$ cat config.mk
export PLATFORM = ihp-sg13g2
export DESIGN_NAME = iterative_mul_x_unit
export DESIGN_NICKNAME = d
export VERILOG_FILES = /design/src/rtl/iterative_mul_x_unit_pkg.sv /design/src/rtl/iterative_mul_x_unit_mul_step.sv /design/src/rtl/iterative_mul_x_unit.sv
export SDC_FILE = /design/constraint.sdc
export NUM_CORES = 1
export LEC_CHECK = 0
export CAP_MARGIN = 20
export CELL_PAD_IN_SITES_DETAIL_PLACEMENT = 1
export CELL_PAD_IN_SITES_GLOBAL_PLACEMENT = 2
export CORE_AREA = 20 20 215 218
export CTS_BUF_LIST = sg13g2_buf_16
export DETAILED_ROUTE_END_ITERATION = 8
export DIE_AREA = 0 0 235 238
export DONT_BUFFER_PORTS = 1
export GPL_ROUTABILITY_DRIVEN = 0
export PLACE_DENSITY_LB_ADDON = 0.1
export SLEW_MARGIN = 5
export SYNTH_ARGS = -nofsm -noshare
export SYNTH_HDL_FRONTEND = slang
export SYNTH_SLANG_ARGS = --single-unit
$ cat constraint.sdc
create_clock -name clk -period 3 [get_ports clk]
set_clock_uncertainty 0.15 [all_clocks]
set_input_delay 0.3 -clock clk [delete_from_list [all_inputs] [get_ports clk]]
set_output_delay 0.3 -clock clk [all_outputs]
set_load 0.005 [all_outputs]
$ cat src/rtl/iterative_mul_x_unit_pkg.sv
// Shared types and widths for the iterative multiply execute pipe.
// Holds the ISA micro-op encoding plus the register/metadata field widths.
package iterative_mul_x_unit_pkg;

    localparam int unsigned XLEN          = 32;
    localparam int unsigned REG_ADDR_W    = 5;
    localparam int unsigned PREG_W        = 6;
    localparam int unsigned SEQ_NUM_W_DEF = 8;

    typedef enum logic [3:0] {
        OP_ADD  = 4'd0,
        OP_SUB  = 4'd1,
        OP_AND  = 4'd2,
        OP_OR   = 4'd3,
        OP_XOR  = 4'd4,
        OP_MUL  = 4'd5
    } rv_uop;

endpackage

$ cat src/rtl/iterative_mul_x_unit_mul_step.sv
// One combinational shift-add step of the multiplier.
// Retires p_bits_per_cycle multiplier bits; all results wrap at 32 bits.
module iterative_mul_x_unit_mul_step
    import iterative_mul_x_unit_pkg::*;
#(
    parameter int unsigned p_bits_per_cycle = 1
) (
    input  logic [XLEN-1:0] acc_i,
    input  logic [XLEN-1:0] mcand_i,
    input  logic [XLEN-1:0] mplier_i,
    output logic [XLEN-1:0] acc_o,
    output logic [XLEN-1:0] mcand_o,
    output logic [XLEN-1:0] mplier_o
);

    always_comb begin
        acc_o = acc_i;
        for (int i = 0; i < int'(p_bits_per_cycle); i++) begin
            if (mplier_i[i]) begin
                acc_o = acc_o + (mcand_i << i);
            end
        end
        mcand_o  = mcand_i << p_bits_per_cycle;
        mplier_o = mplier_i >> p_bits_per_cycle;
    end

endmodule

$ cat src/rtl/iterative_mul_x_unit.sv
// Iterative shift-add RV32M mul execute pipe with early termination.
// One op in flight; results held in DONE until writeback accepts them.
module iterative_mul_x_unit
    import iterative_mul_x_unit_pkg::*;
#(
    parameter int unsigned p_bits_per_cycle = 1,
    parameter int unsigned p_seq_num_bits   = SEQ_NUM_W_DEF
) (
    input  logic                      clk,
    input  logic                      rst,
    input  logic                      d_val_i,
    input  logic [XLEN-1:0]           d_pc_i,
    input  logic [XLEN-1:0]           d_op1_i,
    input  logic [XLEN-1:0]           d_op2_i,
    input  rv_uop                     d_uop_i,
    input  logic [REG_ADDR_W-1:0]     d_waddr_i,
    input  logic [p_seq_num_bits-1:0] d_seq_num_i,
    input  logic [PREG_W-1:0]         d_preg_i,
    input  logic [PREG_W-1:0]         d_ppreg_i,
    output logic                      d_rdy_o,
    output logic                      w_val_o,
    output logic [XLEN-1:0]           w_pc_o,
    output logic [p_seq_num_bits-1:0] w_seq_num_o,
    output logic [REG_ADDR_W-1:0]     w_waddr_o,
    output logic [XLEN-1:0]           w_wdata_o,
    output logic                      w_wen_o,
    output logic [PREG_W-1:0]         w_preg_o,
    output logic [PREG_W-1:0]         w_ppreg_o,
    input  logic                      w_rdy_i
);

    localparam int unsigned N     = XLEN / p_bits_per_cycle;
    localparam int unsigned CNT_W = $clog2(N) + 1;
    localparam logic [CNT_W-1:0] N_CNT = CNT_W'(N);

    typedef enum logic [1:0] {
        IDLE = 2'd0,
        CALC = 2'd1,
        DONE = 2'd2
    } state_e;

    state_e                      state_q;
    logic [XLEN-1:0]             acc_q, mcand_q, mplier_q;
    logic [XLEN-1:0]             acc_d, mcand_d, mplier_d;
    logic [CNT_W-1:0]            cnt_q, cnt_d;
    logic [XLEN-1:0]             pc_q;
    logic [REG_ADDR_W-1:0]       waddr_q;
    logic [p_seq_num_bits-1:0]   seq_num_q;
    logic [PREG_W-1:0]           preg_q, ppreg_q;
    logic                        accept;

    // Every uop is executed as mul, so the opcode is never inspected.
    iterative_mul_x_unit_mul_step #(
        .p_bits_per_cycle (p_bits_per_cycle)
    ) u_step (
        .acc_i    (acc_q),
        .mcand_i  (mcand_q),
        .mplier_i (mplier_q),
        .acc_o    (acc_d),
        .mcand_o  (mcand_d),
        .mplier_o (mplier_d)
    );

    assign cnt_d  = cnt_q + 1'b1;
    assign accept = d_val_i & d_rdy_o;

    // DONE forwards writeback readiness so a new op can enter without a bubble.
    assign d_rdy_o = rst & ((state_q == IDLE) | ((state_q == DONE) & w_rdy_i));

    always_ff @(posedge clk or negedge rst) begin
        if (!rst) begin
            state_q   <= IDLE;
            acc_q     <= '0;
            mcand_q   <= '0;
            mplier_q  <= '0;
            cnt_q     <= '0;
            pc_q      <= '0;
            waddr_q   <= '0;
            seq_num_q <= '0;
            preg_q    <= '0;
            ppreg_q   <= '0;
        end else if (accept) begin
            state_q   <= CALC;
            acc_q     <= '0;
            mcand_q   <= d_op1_i;
            mplier_q  <= d_op2_i;
            cnt_q     <= '0;
            pc_q      <= d_pc_i;
            waddr_q   <= d_waddr_i;
            seq_num_q <= d_seq_num_i;
            preg_q    <= d_preg_i;
            ppreg_q   <= d_ppreg_i;
        end else begin
            case (state_q)
                CALC: begin
                    acc_q    <= acc_d;
                    mcand_q  <= mcand_d;
                    mplier_q <= mplier_d;
                    cnt_q    <= cnt_d;
                    if ((mplier_d == '0) || (cnt_d == N_CNT)) begin
                        state_q <= DONE;
                    end
                end
                DONE: begin
                    if (w_rdy_i) begin
                        state_q <= IDLE;
                    end
                end
                default: state_q <= IDLE;
            endcase
        end
    end

    assign w_val_o     = (state_q == DONE);
    assign w_wdata_o   = acc_q;
    assign w_wen_o     = (waddr_q != '0);
    assign w_pc_o      = pc_q;
    assign w_seq_num_o = seq_num_q;
    assign w_waddr_o   = waddr_q;
    assign w_preg_o    = preg_q;
    assign w_ppreg_o   = ppreg_q;

endmodule

$ cat ihp-sg13g2_excerpts/config.mk
# Some lines of ihp-sg13g2/config.mk
# The design's config.mk overrides what is set with ?=.
export DONT_USE_CELLS += \
sg13g2_lgcp_1 \
sg13g2_sighold \
sg13g2_slgcp_1 \
sg13g2_dfrbp_2
export CORE_MARGIN ?= 17.5
export PLACE_DENSITY ?= 0.65
export MIN_ROUTING_LAYER    ?= Metal2
export MAX_ROUTING_LAYER    ?= Metal5
$ cat ihp-sg13g2_excerpts/tech.lef
# Some lines of ihp-sg13g2/lef/sg13g2_tech.lef
LAYER Metal2
  TYPE ROUTING ;
  DIRECTION VERTICAL ;
  PITCH 0.48 ;
  WIDTH 0.20 ;
END Metal2
LAYER Metal3
  TYPE ROUTING ;
  DIRECTION HORIZONTAL ;
  PITCH 0.42 ;
  WIDTH 0.20 ;
END Metal3
LAYER Metal4
  TYPE ROUTING ;
  DIRECTION VERTICAL ;
  PITCH 0.48 ;
  WIDTH 0.20 ;
END Metal4
LAYER Metal5
  TYPE ROUTING ;
  DIRECTION HORIZONTAL ;
  PITCH 0.42 ;
  WIDTH 0.20 ;
END Metal5
# Some lines of ihp-sg13g2/lef/sg13g2_stdcell.lef
SITE CoreSite
  CLASS CORE ;
  SIZE 0.48 BY 3.78 ;
END CoreSite
$ cat ihp-sg13g2_excerpts/setRC.tcl
# Some lines of ihp-sg13g2/setRC.tcl
# Resistance in kohm and capacitance in pF, per um of wire. Final timing uses extracted values instead.
set_layer_rc -layer Metal2 -resistance 2.53519E-03 -capacitance 1.69121E-04
set_layer_rc -layer Metal3 -resistance 1.54329E-03 -capacitance 1.82832E-04
set_layer_rc -layer Metal4 -resistance 6.31424E-04 -capacitance 1.66454E-04
set_layer_rc -layer Metal5 -resistance 6.84051E-04 -capacitance 8.57431E-05
set_wire_rc -signal -resistance 2.07259E-03 -capacitance 1.73072E-04
set_wire_rc -clock -resistance 2.48603E-03 -capacitance 1.44812E-04
$ cat ihp-sg13g2_excerpts/cells.lib
/* Excerpt of the cell library that the flow read, with its values unchanged. Cells: for some kinds
   of gate, the type with the most instances after synthesis (run 1). Some cells of the worst setup
   path after layout (run 1) are included. Delay tables are given for some arcs of that path.
   Further tables are examples, with their first few index points only. Everything else is left out.
   */
/* ihp-sg13g2/lib/sg13g2_stdcell_typ_1p20V_25C.lib */
library (sg13g2_stdcell_typ_1p20V_25C) {
  delay_model : table_lookup;
  capacitive_load_unit (1,pf);
  leakage_power_unit : "1pW";
  time_unit : "1ns";
  voltage_unit : "1V";
  input_threshold_pct_fall : 50;
  input_threshold_pct_rise : 50;
  nom_temperature : 25;
  nom_voltage : 1.2;
  output_threshold_pct_fall : 50;
  output_threshold_pct_rise : 50;
  slew_lower_threshold_pct_fall : 20;
  slew_lower_threshold_pct_rise : 20;
  slew_upper_threshold_pct_fall : 80;
  slew_upper_threshold_pct_rise : 80;
  operating_conditions (sg13g2_stdcell_typ_1p20V_25C) {
    process : 1;
    temperature : 25;
    voltage : 1.2;
  }
  power_lut_template (POWER_7x7ds1) {
    variable_1 : input_transition_time;
    variable_2 : total_output_net_capacitance;
  }
  lu_table_template (TIMING_DELAY_7x7ds1) {
    variable_1 : input_net_transition;
    variable_2 : total_output_net_capacitance;
  }
  power_lut_template (passive_POWER_7x1ds1) {
    variable_1 : input_transition_time;
  }
  cell (sg13g2_a21oi_1) {
    area : 9.072;
    pin (Y) {
      direction : "output";
      function : "!((A1*A2)+B1)";
      timing () {
        related_pin : "A2";
        timing_sense : negative_unate;
        timing_type : combinational;
        cell_fall (TIMING_DELAY_7x7ds1) {
          index_1 ("0.0186, 0.0966, 0.174, 0.3294, 0.6408, 1.263, 2.5074");
          index_2 ("0.001, 0.0234, 0.039, 0.0648, 0.108, 0.18, 0.3");
          values ( \
            "0.0437264, 0.138243, 0.202253, 0.307777, 0.484323, 0.777835, 1.26719", \
            "0.0725252, 0.175583, 0.240124, 0.345771, 0.522307, 0.816419, 1.30523", \
            "0.0914559, 0.207923, 0.275062, 0.381905, 0.558629, 0.85247, 1.34211", \
            "0.117786, 0.261257, 0.336195, 0.449849, 0.629933, 0.924408, 1.41415", \
            "0.153592, 0.344823, 0.436272, 0.566693, 0.762833, 1.06775, 1.55973", \
            "0.200996, 0.46861, 0.587389, 0.752247, 0.983912, 1.32493, 1.84301", \
            "0.265774, 0.637842, 0.805929, 1.027, 1.32473, 1.73945, 2.33171" \
          );
        }
      }
    }
    pin (A1) {
      direction : "input";
      capacitance : 0.00301392;
      rise_capacitance : 0.00298592;
      fall_capacitance : 0.00304192;
    }
    pin (A2) {
      direction : "input";
      capacitance : 0.00304949;
      rise_capacitance : 0.00309582;
      fall_capacitance : 0.00300316;
    }
    pin (B1) {
      direction : "input";
      capacitance : 0.00287829;
      rise_capacitance : 0.0029488;
      fall_capacitance : 0.00280779;
    }
  }
  cell (sg13g2_dfrbpq_1) {
    area : 48.9888;
    cell_leakage_power : 510.516;
    pin (Q) {
      direction : "output";
      function : "IQ";
    }
    pin (CLK) {
      direction : "input";
      capacitance : 0.00276968;
      rise_capacitance : 0.00296935;
      fall_capacitance : 0.00253673;
      internal_power () {
        rise_power (passive_POWER_7x1ds1) {
          index_1 ("0.0186, 0.0966");
          values ( \
            "0.0110468, 0.0106605" \
          );
        }
      }
    }
    pin (D) {
      direction : "input";
      capacitance : 0.00141962;
      rise_capacitance : 0.00140953;
      fall_capacitance : 0.00142972;
    }
    pin (RESET_B) {
      direction : "input";
      capacitance : 0.00508666;
      rise_capacitance : 0.00509659;
      fall_capacitance : 0.00507838;
    }
    ff (IQ,IQN) {
      clear : "RESET_B'";
      clocked_on : "CLK";
      next_state : "D";
    }
  }
  cell (sg13g2_nand2_1) {
    area : 7.2576;
    cell_leakage_power : 81.2456;
    pin (Y) {
      direction : "output";
      function : "!(A*B)";
      internal_power () {
        related_pin : "B";
        rise_power (POWER_7x7ds1) {
          index_1 ("0.0186, 0.0966, 0.174");
          index_2 ("0.001, 0.0234, 0.039");
          values ( \
            "0.00191815, 0.00206323, 0.00203896", \
            "0.00176814, 0.00192937, 0.00193448", \
            "0.00188254, 0.00186873, 0.00190522" \
          );
        }
      }
    }
    pin (A) {
      direction : "input";
      capacitance : 0.00288593;
      rise_capacitance : 0.00292764;
      fall_capacitance : 0.00284422;
    }
    pin (B) {
      direction : "input";
      capacitance : 0.00297812;
      rise_capacitance : 0.00309603;
      fall_capacitance : 0.0028602;
    }
  }
  cell (sg13g2_nor4_2) {
    area : 21.7728;
    pin (Y) {
      direction : "output";
      function : "!(A+B+C+D)";
      timing () {
        related_pin : "B";
        timing_sense : negative_unate;
        timing_type : combinational;
        cell_fall (TIMING_DELAY_7x7ds1) {
          index_1 ("0.0186, 0.0966, 0.174, 0.3294, 0.6408, 1.263, 2.5074");
          index_2 ("0.001, 0.0468, 0.078, 0.1296, 0.216, 0.36, 0.6");
          values ( \
            "0.028477, 0.0832335, 0.11843, 0.176094, 0.272404, 0.431911, 0.697676", \
            "0.0602531, 0.130685, 0.167733, 0.226123, 0.322255, 0.481884, 0.747761", \
            "0.0791979, 0.167678, 0.210402, 0.273212, 0.371287, 0.531, 0.796715", \
            "0.105038, 0.224296, 0.277721, 0.353079, 0.462054, 0.627337, 0.894079", \
            "0.139301, 0.306882, 0.380003, 0.477887, 0.613132, 0.804053, 1.08736", \
            "0.180676, 0.422339, 0.525654, 0.660661, 0.842852, 1.08615, 1.4235", \
            "0.22512, 0.567489, 0.719899, 0.916902, 1.16986, 1.50646, 1.94619" \
          );
        }
      }
    }
    pin (A) {
      direction : "input";
      capacitance : 0.00575888;
      rise_capacitance : 0.00569235;
      fall_capacitance : 0.0058254;
    }
    pin (B) {
      direction : "input";
      capacitance : 0.00571716;
      rise_capacitance : 0.00569981;
      fall_capacitance : 0.0057345;
    }
    pin (C) {
      direction : "input";
      capacitance : 0.00567206;
      rise_capacitance : 0.00570015;
      fall_capacitance : 0.00564397;
    }
    pin (D) {
      direction : "input";
      capacitance : 0.00553397;
      rise_capacitance : 0.00571868;
      fall_capacitance : 0.00534926;
    }
  }
  cell (sg13g2_o21ai_1) {
    area : 9.072;
    cell_leakage_power : 126.64;
    pin (Y) {
      direction : "output";
      function : "!((A1+A2)*B1)";
    }
    pin (A1) {
      direction : "input";
      capacitance : 0.00337155;
      rise_capacitance : 0.00346418;
      fall_capacitance : 0.00327892;
    }
    pin (A2) {
      direction : "input";
      capacitance : 0.0033406;
      rise_capacitance : 0.00352754;
      fall_capacitance : 0.00315366;
    }
    pin (B1) {
      direction : "input";
      capacitance : 0.00320963;
      rise_capacitance : 0.00329962;
      fall_capacitance : 0.00311964;
    }
  }
}
## Cells and area after synthesis (run 1), for the excerpt's cell types

Cells by type:

| cell | number | total area (µm²) |
|---|---|---|
| dfrbpq_1 | 161 | 7,887.2 |
| nand2_1 | 153 | 1,110.4 |
| o21ai_1 | 100 | 907.2 |
| a21oi_1 | 62 | 562.5 |
| nor4_2 | 2 | 43.5 |
| other types (33) | 446 | 4,911.8 |
| total | 924 | 15,422.7 |

## Cell delays on the worst setup path of the routed design (run 1)

Loads are pin plus wire capacitance. Wire resistance can move a delay away from a plain table lookup.

- Kind: register -> register
- Clock arrival at the launching flip-flop: 0.2803 ns

Arcs:

| cell | pins | transitions | input wire delay (ns) | input transition (ns) | output load (pF) | cell delay (ns) |
|---|---|---|---|---|---|---|
| dfrbpq_1 | CLK->Q | rise->rise | 0.0000 | 0.0217 | 0.0345 | 0.2533 |
| a22oi_1 | A2->Y | rise->fall | 0.0007 | 0.1452 | 0.0078 | 0.1246 |
| o21ai_1 | A1->Y | fall->rise | 0.0000 | 0.0861 | 0.0083 | 0.1436 |
| a21o_2 | A2->X | rise->rise | 0.0000 | 0.1166 | 0.0209 | 0.1647 |
| a21oi_1 | A2->Y | rise->fall | 0.0004 | 0.0588 | 0.0078 | 0.0886 |
| nor4_2 | B->Y | fall->rise | 0.0001 | 0.0860 | 0.0168 | 0.2236 |
| and4_2 | D->X | rise->rise | 0.0005 | 0.1968 | 0.0161 | 0.2564 |
| nor3_2 | A->Y | rise->fall | 0.0003 | 0.0666 | 0.0104 | 0.0584 |
| nand3b_1 | A_N->Y | fall->fall | 0.0001 | 0.0563 | 0.0245 | 0.2357 |
| a221oi_1 | B1->Y | fall->rise | 0.0003 | 0.2255 | 0.0071 | 0.2102 |
| nor4_2 | B->Y | rise->fall | 0.0000 | 0.1581 | 0.0209 | 0.1119 |
| xor2_1 | B->X | fall->fall | 0.0004 | 0.0729 | 0.0110 | 0.1303 |
| a21o_1 | A2->X | fall->fall | 0.0002 | 0.1142 | 0.0079 | 0.1569 |
| mux2_1 | A1->X | fall->fall | 0.0001 | 0.0422 | 0.0042 | 0.1172 |

- Data arrival time: 2.5588 ns
- Data required time: 3.0081 ns
- Path slack: 0.4492 ns

==> out/metrics.cfg, run 1 <==
[floorplan]
rows=51
fp.dieArea_sq_um=55900
tap_cells=0
die_w_um=235
core-area_sq_um=37500
die_h_um=238
initial_core_util_pct=41.2
ios=221

[final_layout]
final_cell_mix=dfrbpq_1, nand2_1, dlygate4sd3_1
nets=1211
finalInstanceArea_sq_um=19400
final_common_cell=dfrbpq_1
syn_to_final_growth_pct=25.6
num_antenna_cells=0
drive_above_1_share_pct=6.11

[sta]
setup_viol=0
hold_slack_ps=-13.0
fmax_ghz=0.392
period_needed_ps=2550
drv_fanout=1
fin_setup_tns_ps=0
maxSlewViolCount=0
slew_headroom_pct=76.8
timing.final.crit_share_pct=85.0
worstMarginPinSlew_ps=582
hold_viol_final=4
rsz0062_at_grt=false

[setup_path]
worstPathArrival_ps=2560
crit_path_max_fanout=6
slowest_stage=and4_2
reg2reg_to=w_wdata_o[27]$_DFFE_PN0P_
start_kind=flip-flop
reg2reg_slack_ps=450
crit_required_ps=3010
crit_path_frequent_cell=nor4_2
endpoint_kind=flip-flop
cp_slowest_stage_delay_ps=260
reg2reg_from=w_wdata_o[1]$_DFFE_PN0P_
r2r_cells=13
crit_type=reg -> reg
path_cells=a22oi_1, o21ai_1, a21o_2, a21oi_1, nor4_2, and4_2, nor3_2, nand3b_1, a221oi_1, nor4_2, xor2_1, a21o_1, mux2_1

[synth]
synth_nets=1053
synth_seq_area_share_pct=51.1
yosysWarnings=1
ys_types=38
syn_area_sq_um=15400
synth_seq_cells=161
syn_avg_cell_area_sq_um=16.7
syn_inst=924

[clock_tree]
clock_sinks=161
cts.clk_slew.worst_paths_ps=20
clock_latency_ps=300
cts_tree=done
clock_path_buffers=3
clockRootBuffer=buf_16
ctsHtreeMaxLevel=5
cts_resized=0
cts_buffers=49

[grt]
first_global_vias=7607
grt_usage_pct=8.87
overflow=0
antenna_found_initial=0
grt_pass1_wl_um=57300
grt_max_degree=163

[outcome]
status=finished, violations left
violations=negative hold slack, max-fanout violations

[power_and_ir_drop]
p_per_area_nw_per_um2=533
ir_worst_vdd_mv=10.0
p_total_mw=10.3
p_leak_nw=1210

[detailed_routing]
vias=7043
wirelength_um=37900
dr.pass1.iters=4
drtAntennaViolNets=0
drcViolationCount=0
drt-vias-per-instance=6.52
drtIter0Drc=352
wl_per_cell_um=35.0

[flow_run]
maxCapViolCount=0

[placement]
hpwl_um=27100
place_area_sq_um=15200
numPortBuffers=0

[worst_hold_path]
hold_path.class=in -> async

[cell usage after synthesis (all sizes together)]
cell / count / area, sq um
a21o: 26 / 334
a21oi: 64 / 591
a221oi: 6 / 87.1
a22oi: 41 / 445
and2: 44 / 399
and3: 5 / 63.5
and4: 1 / 16.3
buf: 74 / 679
dfrbpq: 161 / 7890
inv: 28 / 156
mux2: 60 / 1090
nand2: 153 / 1110
nand2b: 5 / 45.4
nand3: 21 / 191
nand3b: 2 / 25.4
nand4: 5 / 54.4
nor2: 47 / 348
nor2b: 7 / 67.1
nor3: 18 / 171
nor4: 15 / 185
o21ai: 100 / 907
or2: 4 / 38.1
or3: 3 / 39.9
xnor2: 22 / 319
xor2: 12 / 174
[sequential cells by signal, summed over array words and instances, names as in the netlist]
| register | cells |
|---|---|
| mcand_q | 32 |
| mplier_q | 32 |
| w_pc_o | 32 |
| w_wdata_o | 32 |
| w_seq_num_o | 8 |
| cnt_q | 6 |
| w_ppreg_o | 6 |
| w_preg_o | 6 |
| w_waddr_o | 5 |
| state_q | 2 |
[cell type report]
type	count	area (sq um)
inverters	28	156
clock inverters	1	5.44
multi-input cells	661	6700
fillers	2338	18100
flip-flops and latches	161	7890
repair buffers	181	2400
clock buffers	49	2220
[worst max-delay path: cells and delay by family (launching register included)]
family,cells,cell delay (ps)
and+or+nand+nor,5,890
xor gates and xnor gates,1,130
DFF,1,250
muxes,1,120
AOI/OAI and AO/OA,6,880
[routing by layer]
layer   track usage (%)  routed length, um
Metal2             23.4              21500
Metal5                0                  0
Metal4           0.0384                653
Metal3             13.1              15700
[logic make-up after synthesis]
kind of cell    share of synthesized area (%)
simple gates                             17.9
compound gates                           15.3
flops                                    51.1
buf+inv                                  5.41
mux                                      7.06
xor+xnor                                 3.20
[where the power goes]
group | total (mW) | switching [mW] | internal (mW)
Sequential | 5.00 | 0.737 | 4.26
Clock | 3.22 | 0.859 | 2.36
Combinational | 2.10 | 1.13 | 0.966
Total | 10.3 | 2.73 | 7.59
[repair_timing]
item | CTS | global route
hold endpoints to repair | 118 | 1
setup buffers | 0 | 0
hold buffers | 118 | 1
[worst max-delay path by stage]
stage	start	end	slack, ps	cells past startpoint
5_1_grt	w_wdata_o[1]$_DFFE_PN0P_	w_wdata_o[27]$_DFFE_PN0P_	260	13
3_5_place_dp	w_wdata_o[2]$_DFFE_PN0P_	w_wdata_o[27]$_DFFE_PN0P_	490	13
2_1_floorplan	mcand_q[1]$_DFFE_PN0P_	w_wdata_o[27]$_DFFE_PN0P_	770	15
6_report	w_wdata_o[1]$_DFFE_PN0P_	w_wdata_o[27]$_DFFE_PN0P_	450	13
4_1_cts	w_wdata_o[0]$_DFFE_PN0P_	w_wdata_o[27]$_DFFE_PN0P_	430	13
3_3_place_gp	w_wdata_o[0]$_DFFE_PN0P_	w_wdata_o[27]$_DFFE_PN0P_	520	13
[metrics by stage]
stage / instances / worst slack (ps) / util (%)
floorplan: 924 / 765 / -
global placement: 912 / 516 / 40.6
detailed placement: 912 / 491 / 40.6
CTS: 1080 / 434 / 51.6
global route: 1081 / 257 / 51.7
finish: 1081 / 449 / 51.7
Power figures use the tool's default switching activity.
==> run 2: changes to the inputs <==
--- a/config.mk
+++ b/config.mk
@@ -8,10 +8,11 @@
 export CAP_MARGIN = 20
 export CELL_PAD_IN_SITES_DETAIL_PLACEMENT = 1
 export CELL_PAD_IN_SITES_GLOBAL_PLACEMENT = 2
-export CORE_AREA = 20 20 215 218
+export CORE_AREA = 20 20 280 283
 export CTS_BUF_LIST = sg13g2_buf_16
+export CTS_CLUSTER_DIAMETER = 120
 export DETAILED_ROUTE_END_ITERATION = 8
-export DIE_AREA = 0 0 235 238
+export DIE_AREA = 0 0 300 303
 export DONT_BUFFER_PORTS = 1
 export GPL_ROUTABILITY_DRIVEN = 0
 export PLACE_DENSITY_LB_ADDON = 0.1
==> constraint.sdc (replaced) <==
create_clock -name clk -period 2.54 [get_ports clk]
set_clock_uncertainty 0.15 [all_clocks]
set_input_delay 0.254 -clock clk [delete_from_list [all_inputs] [get_ports clk]]
set_output_delay 0.254 -clock clk [all_outputs]
set_load 0.005 [all_outputs]
==> run 2 against run 1 <==
Effect of this change: the run still ends with negative hold slack, max-fanout violations unresolved; clock power increased by 20%; first-iteration DRC count fell by 30%; setup slack lost 240 ps; via count decreased by 0.75%; critical endpoint is now w_wdata_o[28]$_DFFE_PN0P_.
==> out/metrics.cfg, run 2 (synthesis results as in run 1) <==
[sta]
timing.final.crit_share_pct=91.7
fin_setup_tns_ps=0
setup_viol=0
drv_fanout=1
hold_slack_ps=-62.6
maxSlewViolCount=0
rsz0062_at_grt=false
worstMarginPinSlew_ps=624
hold_viol_final=28
slew_headroom_pct=75.1
period_needed_ps=2330
finalWorstSetupSlack_ps=211
fmax_ghz=0.429

[clock_tree]
clock_sinks=161
cts_buffers=49
clock_path_buffers=3
cts_tree=done
ctsHtreeMaxLevel=5
clockRootBuffer=buf_16
clock_latency_ps=300
cts.clk_slew.worst_paths_ps=20

[grt]
grt_max_degree=160
antenna_found_initial=0
first_global_vias=7865
overflow=0
grt_usage_pct=5.99
grt_pass1_wl_um=61600

[floorplan]
tap_cells=0
rows=68
ios=221
die_h_um=303
initial_core_util_pct=23.1
fp.dieArea_sq_um=90900
core-area_sq_um=66700
die_w_um=300

[placement]
dp_slack_ps=31.5
place_area_sq_um=15400
numPortBuffers=0
place_inst=937
hpwl_um=30500

[setup_path]
worstPathArrival_ps=2350
endpoint_kind=flip-flop
crit_type=reg -> reg
reg2reg_to=w_wdata_o[28]$_DFFE_PN0P_
slowest_stage=dfrbpq_2
crit_required_ps=2560
r2r_cells=15
crit_path_frequent_cell=o21ai_1
cp_slowest_stage_delay_ps=200
start_kind=flip-flop
crit_path_max_fanout=6
reg2reg_slack_ps=210
path_cells=a22oi_1, o21ai_1, nor2b_2, o21ai_1, a21o_2, o21ai_1, nor3_2, nand3b_1, buf_4, a221oi_1, nor4_2, buf_1, mux2_1, o21ai_1, o21ai_1
reg2reg_from=w_wdata_o[10]$_DFFE_PN0P_

[final_layout]
nets=1250
final_cells=1120
num_antenna_cells=0
finalInstanceArea_sq_um=19800
final_common_cell=dfrbpq_1
final_cell_mix=dfrbpq_1, nand2_1, dlygate4sd3_1
syn_to_final_growth_pct=28.1
drive_above_1_share_pct=7.32

[detailed_routing]
wl_per_cell_um=37.0
drtAntennaViolNets=0
dr.pass1.iters=4
drtIter0Drc=246
drcViolationCount=0
wirelength_um=41400
vias=6990
drt-vias-per-instance=6.24

[power_and_ir_drop]
ir_worst_vdd_mv=7.30
p_per_area_nw_per_um2=625
p_leak_nw=3000
p_total_mw=12.4

[outcome]
violations=negative hold slack, max-fanout violations
status=finished, violations left

[flow_run]
maxCapViolCount=0

[worst_hold_path]
hold_path.class=in -> async

run 2: cell types whose count changed in the layout (fill, tap and decap cells not counted), moves of 4 or more:
cell,delta
dfrbpq_2,+5
dlygate4sd3_1,+4
dfrbpq_1,-5
buf_2,+5
buf_1,+28
run 2: worst max-delay path, delay by kind of cell (launching register included):
| family | cells | cell delay (ps) |
|---|---|---|
| AND/OR/NAND/NOR | 4 | 560 |
| multiplexers | 1 | 160 |
| AO/OA/AOI/OAI | 8 | 890 |
| flip-flops | 1 | 200 |
| buffers and inverters | 2 | 230 |
run 2: power breakdown:
part	internal, mW	switching (mW)
registers	5.03	0.804
clock network	2.79	1.07
logic	1.22	1.43
total	9.05	3.31
run 2: metal layers:
layer	vias to the layer above	track usage, %	routed length [um]
Metal3	24	10.3	19400
Metal5	-	0	0
Metal2	3258	14.0	21900
Metal1	3708	-	-
Metal4	0	0	111
run 2: what timing repair did:
action,4_1_cts,5_1_grt
hold endpoints to repair,126,0
setup endpoints to repair,0,6
resized for setup,0,10
setup buffers,0,10
hold buffers,123,0
run 2: worst max path at each step:
stage / startpoint / endpoint / slack [ps]
global route: w_wdata_o[6]$_DFFE_PN0P_ / w_wdata_o[28]$_DFFE_PN0P_ / 4
detailed placement: mcand_q[1]$_DFFE_PN0P_ / w_wdata_o[27]$_DFFE_PN0P_ / 30
finish: w_wdata_o[10]$_DFFE_PN0P_ / w_wdata_o[28]$_DFFE_PN0P_ / 210
floorplan: mcand_q[1]$_DFFE_PN0P_ / w_wdata_o[27]$_DFFE_PN0P_ / 310
CTS: mcand_q[1]$_DFFE_PN0P_ / w_wdata_o[27]$_DFFE_PN0P_ / 30
global placement: mcand_q[1]$_DFFE_PN0P_ / w_wdata_o[27]$_DFFE_PN0P_ / 80
run 2: layout make-up:
class | instances | area (sq um)
clock buffer | 49 | 2220
clock inverter | 1 | 5.44
fill | 4678 | 47000
inverter | 28 | 156
multi-input combinational | 661 | 6730
sequential | 161 | 7900
timing repair buffer | 220 | 2750
run 2: stage by stage:
stage	hold slack, ps	util, %
floorplan	125	-
global placement	146	23.1
detailed placement	150	23.1
CTS	2.62	29.4
global route	4.03	29.6
finish	-62.6	29.6
==> run 3: changes to the inputs <==
--- a/config.mk
+++ b/config.mk
@@ -8,13 +8,12 @@
 export CAP_MARGIN = 20
 export CELL_PAD_IN_SITES_DETAIL_PLACEMENT = 1
 export CELL_PAD_IN_SITES_GLOBAL_PLACEMENT = 2
-export CORE_AREA = 20 20 280 283
+export CORE_AREA = 20 20 218 221
 export CTS_BUF_LIST = sg13g2_buf_16
 export CTS_CLUSTER_DIAMETER = 120
 export DETAILED_ROUTE_END_ITERATION = 8
-export DIE_AREA = 0 0 300 303
+export DIE_AREA = 0 0 238 241
 export DONT_BUFFER_PORTS = 1
-export GPL_ROUTABILITY_DRIVEN = 0
 export PLACE_DENSITY_LB_ADDON = 0.1
 export SLEW_MARGIN = 5
 export SYNTH_ARGS = -nofsm -noshare
==> run 3 against run 2 <==
Effect of this change: the run still ends with negative hold slack, max-fanout violations unresolved; register-to-register slack got worse by 120 ps; hold slack improved by 6.9 ps; setup slack got worse by 120 ps; clock power decreased by 1%; die area decreased by 37%; first-iteration DRC count increased by 57%; count of clock-buffer cells in the layout unchanged; power about the same; cell count increased by 0.89%; critical path depth unchanged; final area increased by 0.36%; sequential share of layout area decreased by 0.12 points; critical endpoint unchanged; largest power group unchanged.
==> out/metrics.cfg, run 3 (synthesis results as in run 1) <==
[outcome]
status=finished, violations left
violations=negative hold slack, max-fanout violations

[detailed_routing]
dr.pass1.iters=4
drcViolationCount=0
drtIter0Drc=386
wl_per_cell_um=34.0
wirelength_um=38500
drtAntennaViolNets=0
drt-vias-per-instance=6.42
vias=7256

[clock_tree]
cts_tree=done
cts.clk_slew.worst_paths_ps=20
ctsHtreeMaxLevel=5
clock_path_buffers=3
clockRootBuffer=buf_16
clock_sinks=161
clock_latency_ps=280
cts_buffers=49

[placement]
place_congestion=0.567
hpwl_um=27700
numPortBuffers=0
dp_slack_ps=-52.0

[final_layout]
nets=1260
final_cell_mix=dfrbpq_1, nand2_1, dlygate4sd3_1
seq_area_sq_um=7900
final_common_cell=dfrbpq_1
drive_above_1_share_pct=7.26
fill_cells=2457
num_antenna_cells=0
final_util_pct=51.0
multi_input_comb_area_sq_um=6750
syn_to_final_growth_pct=28.6

[grt]
antenna_found_initial=0
overflow=0
grt_usage_pct=8.85
use_metal3_pct=12.9
busiest_layer=Metal2
grtUsagemetal4_pct=0.183
grt_max_degree=152
metal2_usage_pct=23.6
first_global_vias=7794
grt_pass1_wl_um=58800

[floorplan]
core-area_sq_um=38900
ios=221
rows=52
die_w_um=238
tap_cells=0
fp.dieArea_sq_um=57400
die_h_um=241
initial_core_util_pct=39.7

[setup_path]
slowest_stage=and4_2
path_cells=a21o_1, nand3_1, o21ai_1, buf_1, a21oi_2, nor4_2, and4_2, nor3_2, nand3b_1, a221oi_1, nor4_2, buf_1, mux2_1, o21ai_1, o21ai_1
crit_path_frequent_cell=o21ai_1
start_kind=flip-flop
endpoint_kind=flip-flop
crit_type=reg -> reg
cp_slowest_stage_delay_ps=250
worstPathArrival_ps=2460
crit_required_ps=2550
crit_path_max_fanout=6
reg2reg_slack_ps=90

[power_and_ir_drop]
p_per_area_nw_per_um2=623
combPwrFrac_pct=21.6
intPower_mw=9.07
switching_share_pct=26.6
ir_worst_vdd_mv=12.6
switchingPower_mw=3.29
power_frac_seq_pct=47.5
p_leak_nw=1260
clkPwrFrac_pct=30.9

[sta]
drv_fanout=1
fmax_ghz=0.408
finalWorstSetupSlack_ps=89.5
fin_setup_tns_ps=0
worstMarginPinSlew_ps=408
rsz0062_at_grt=true
maxSlewViolCount=0
setup_viol=0
period_needed_ps=2450
timing.final.crit_share_pct=96.5
hold_slack_ps=-55.7
hold_viol_final=57
slew_headroom_pct=83.7

[flow_run]
maxCapViolCount=0

[worst_hold_path]
hold_path.class=in -> async

[run 3: changes by cell type in the layout (fill, tap and decap cells not counted), sizes merged]
cell  delta
buf     +10
[run 3: layout make-up]
class / instances / share of cell area, %
clock inverter: 1 / 0.0274
timing repair buffer: 230 / 14.1
clock buffer: 49 / 11.2
sequential: 161 / 39.8
inverter: 28 / 0.787
multi-input combinational: 661 / 34.0
[run 3: metal layers]
layer   wire length [um]  part of all wire (%)
Metal5                16                 0.042
Metal4               662                   1.7
Metal3             15800                    41
Metal2             22000                    57
[run 3: metrics by stage]
| step | cells | power [mW] | instance area (sq um) |
|---|---|---|---|
| 3_5_place_dp | 927 | 8.34 | 15300 |
| 3_3_place_gp | 927 | 8.20 | 15300 |
| 4_1_cts | 1114 | 12.3 | 19700 |
| 2_1_floorplan | 924 | 7.53 | 15400 |
| 6_report | 1130 | 12.4 | 19800 |
| 5_1_grt | 1130 | 13.0 | 19800 |
[run 3: what timing repair did]
item,4_1_cts,5_1_grt
endpoints found under the hold margin,134,0
pin swaps,2,23
resized for setup,0,15
endpoints found under the setup margin,1,12
hold buffers,123,0
setup buffers,14,22
[run 3: final timing paths]
check                                                  to                     from  depth (start not counted)
min in group clk                   state_q[0]$_DFFE_PN0P_                  d_val_i                          2
worst min-delay path             mplier_q[19]$_DFFE_PN0P_                      rst                          0
worst max-delay path            w_wdata_o[28]$_DFFE_PN0P_   mcand_q[0]$_DFFE_PN0P_                         15
max in group asynchronous          mcand_q[1]$_DFFE_PN0P_                      rst                          2
worst max register to register  w_wdata_o[28]$_DFFE_PN0P_   mcand_q[0]$_DFFE_PN0P_                         15
worst min register to register    mplier_q[0]$_DFFE_PN0P_  mplier_q[0]$_DFFE_PN0P_                          2
[run 3: worst max-delay path, delay by kind of cell, from the launching register on]
| family | cells | cell delay [ps] |
|---|---|---|
| buf+inv | 2 | 210 |
| mux | 1 | 120 |
| compound gates | 6 | 740 |
| simple gates | 6 | 890 |
| flops | 1 | 200 |
[run 3: power groups by stage]
stage | registers [mW] | clock network, mW | logic (mW)
floorplan | 5.43 | 0 | 2.09
global placement | 5.86 | 0 | 2.33
detailed placement | 5.89 | 0 | 2.44
CTS | 5.89 | 3.85 | 2.60
global route | 6.01 | 3.97 | 3.01
finish | 5.87 | 3.81 | 2.67
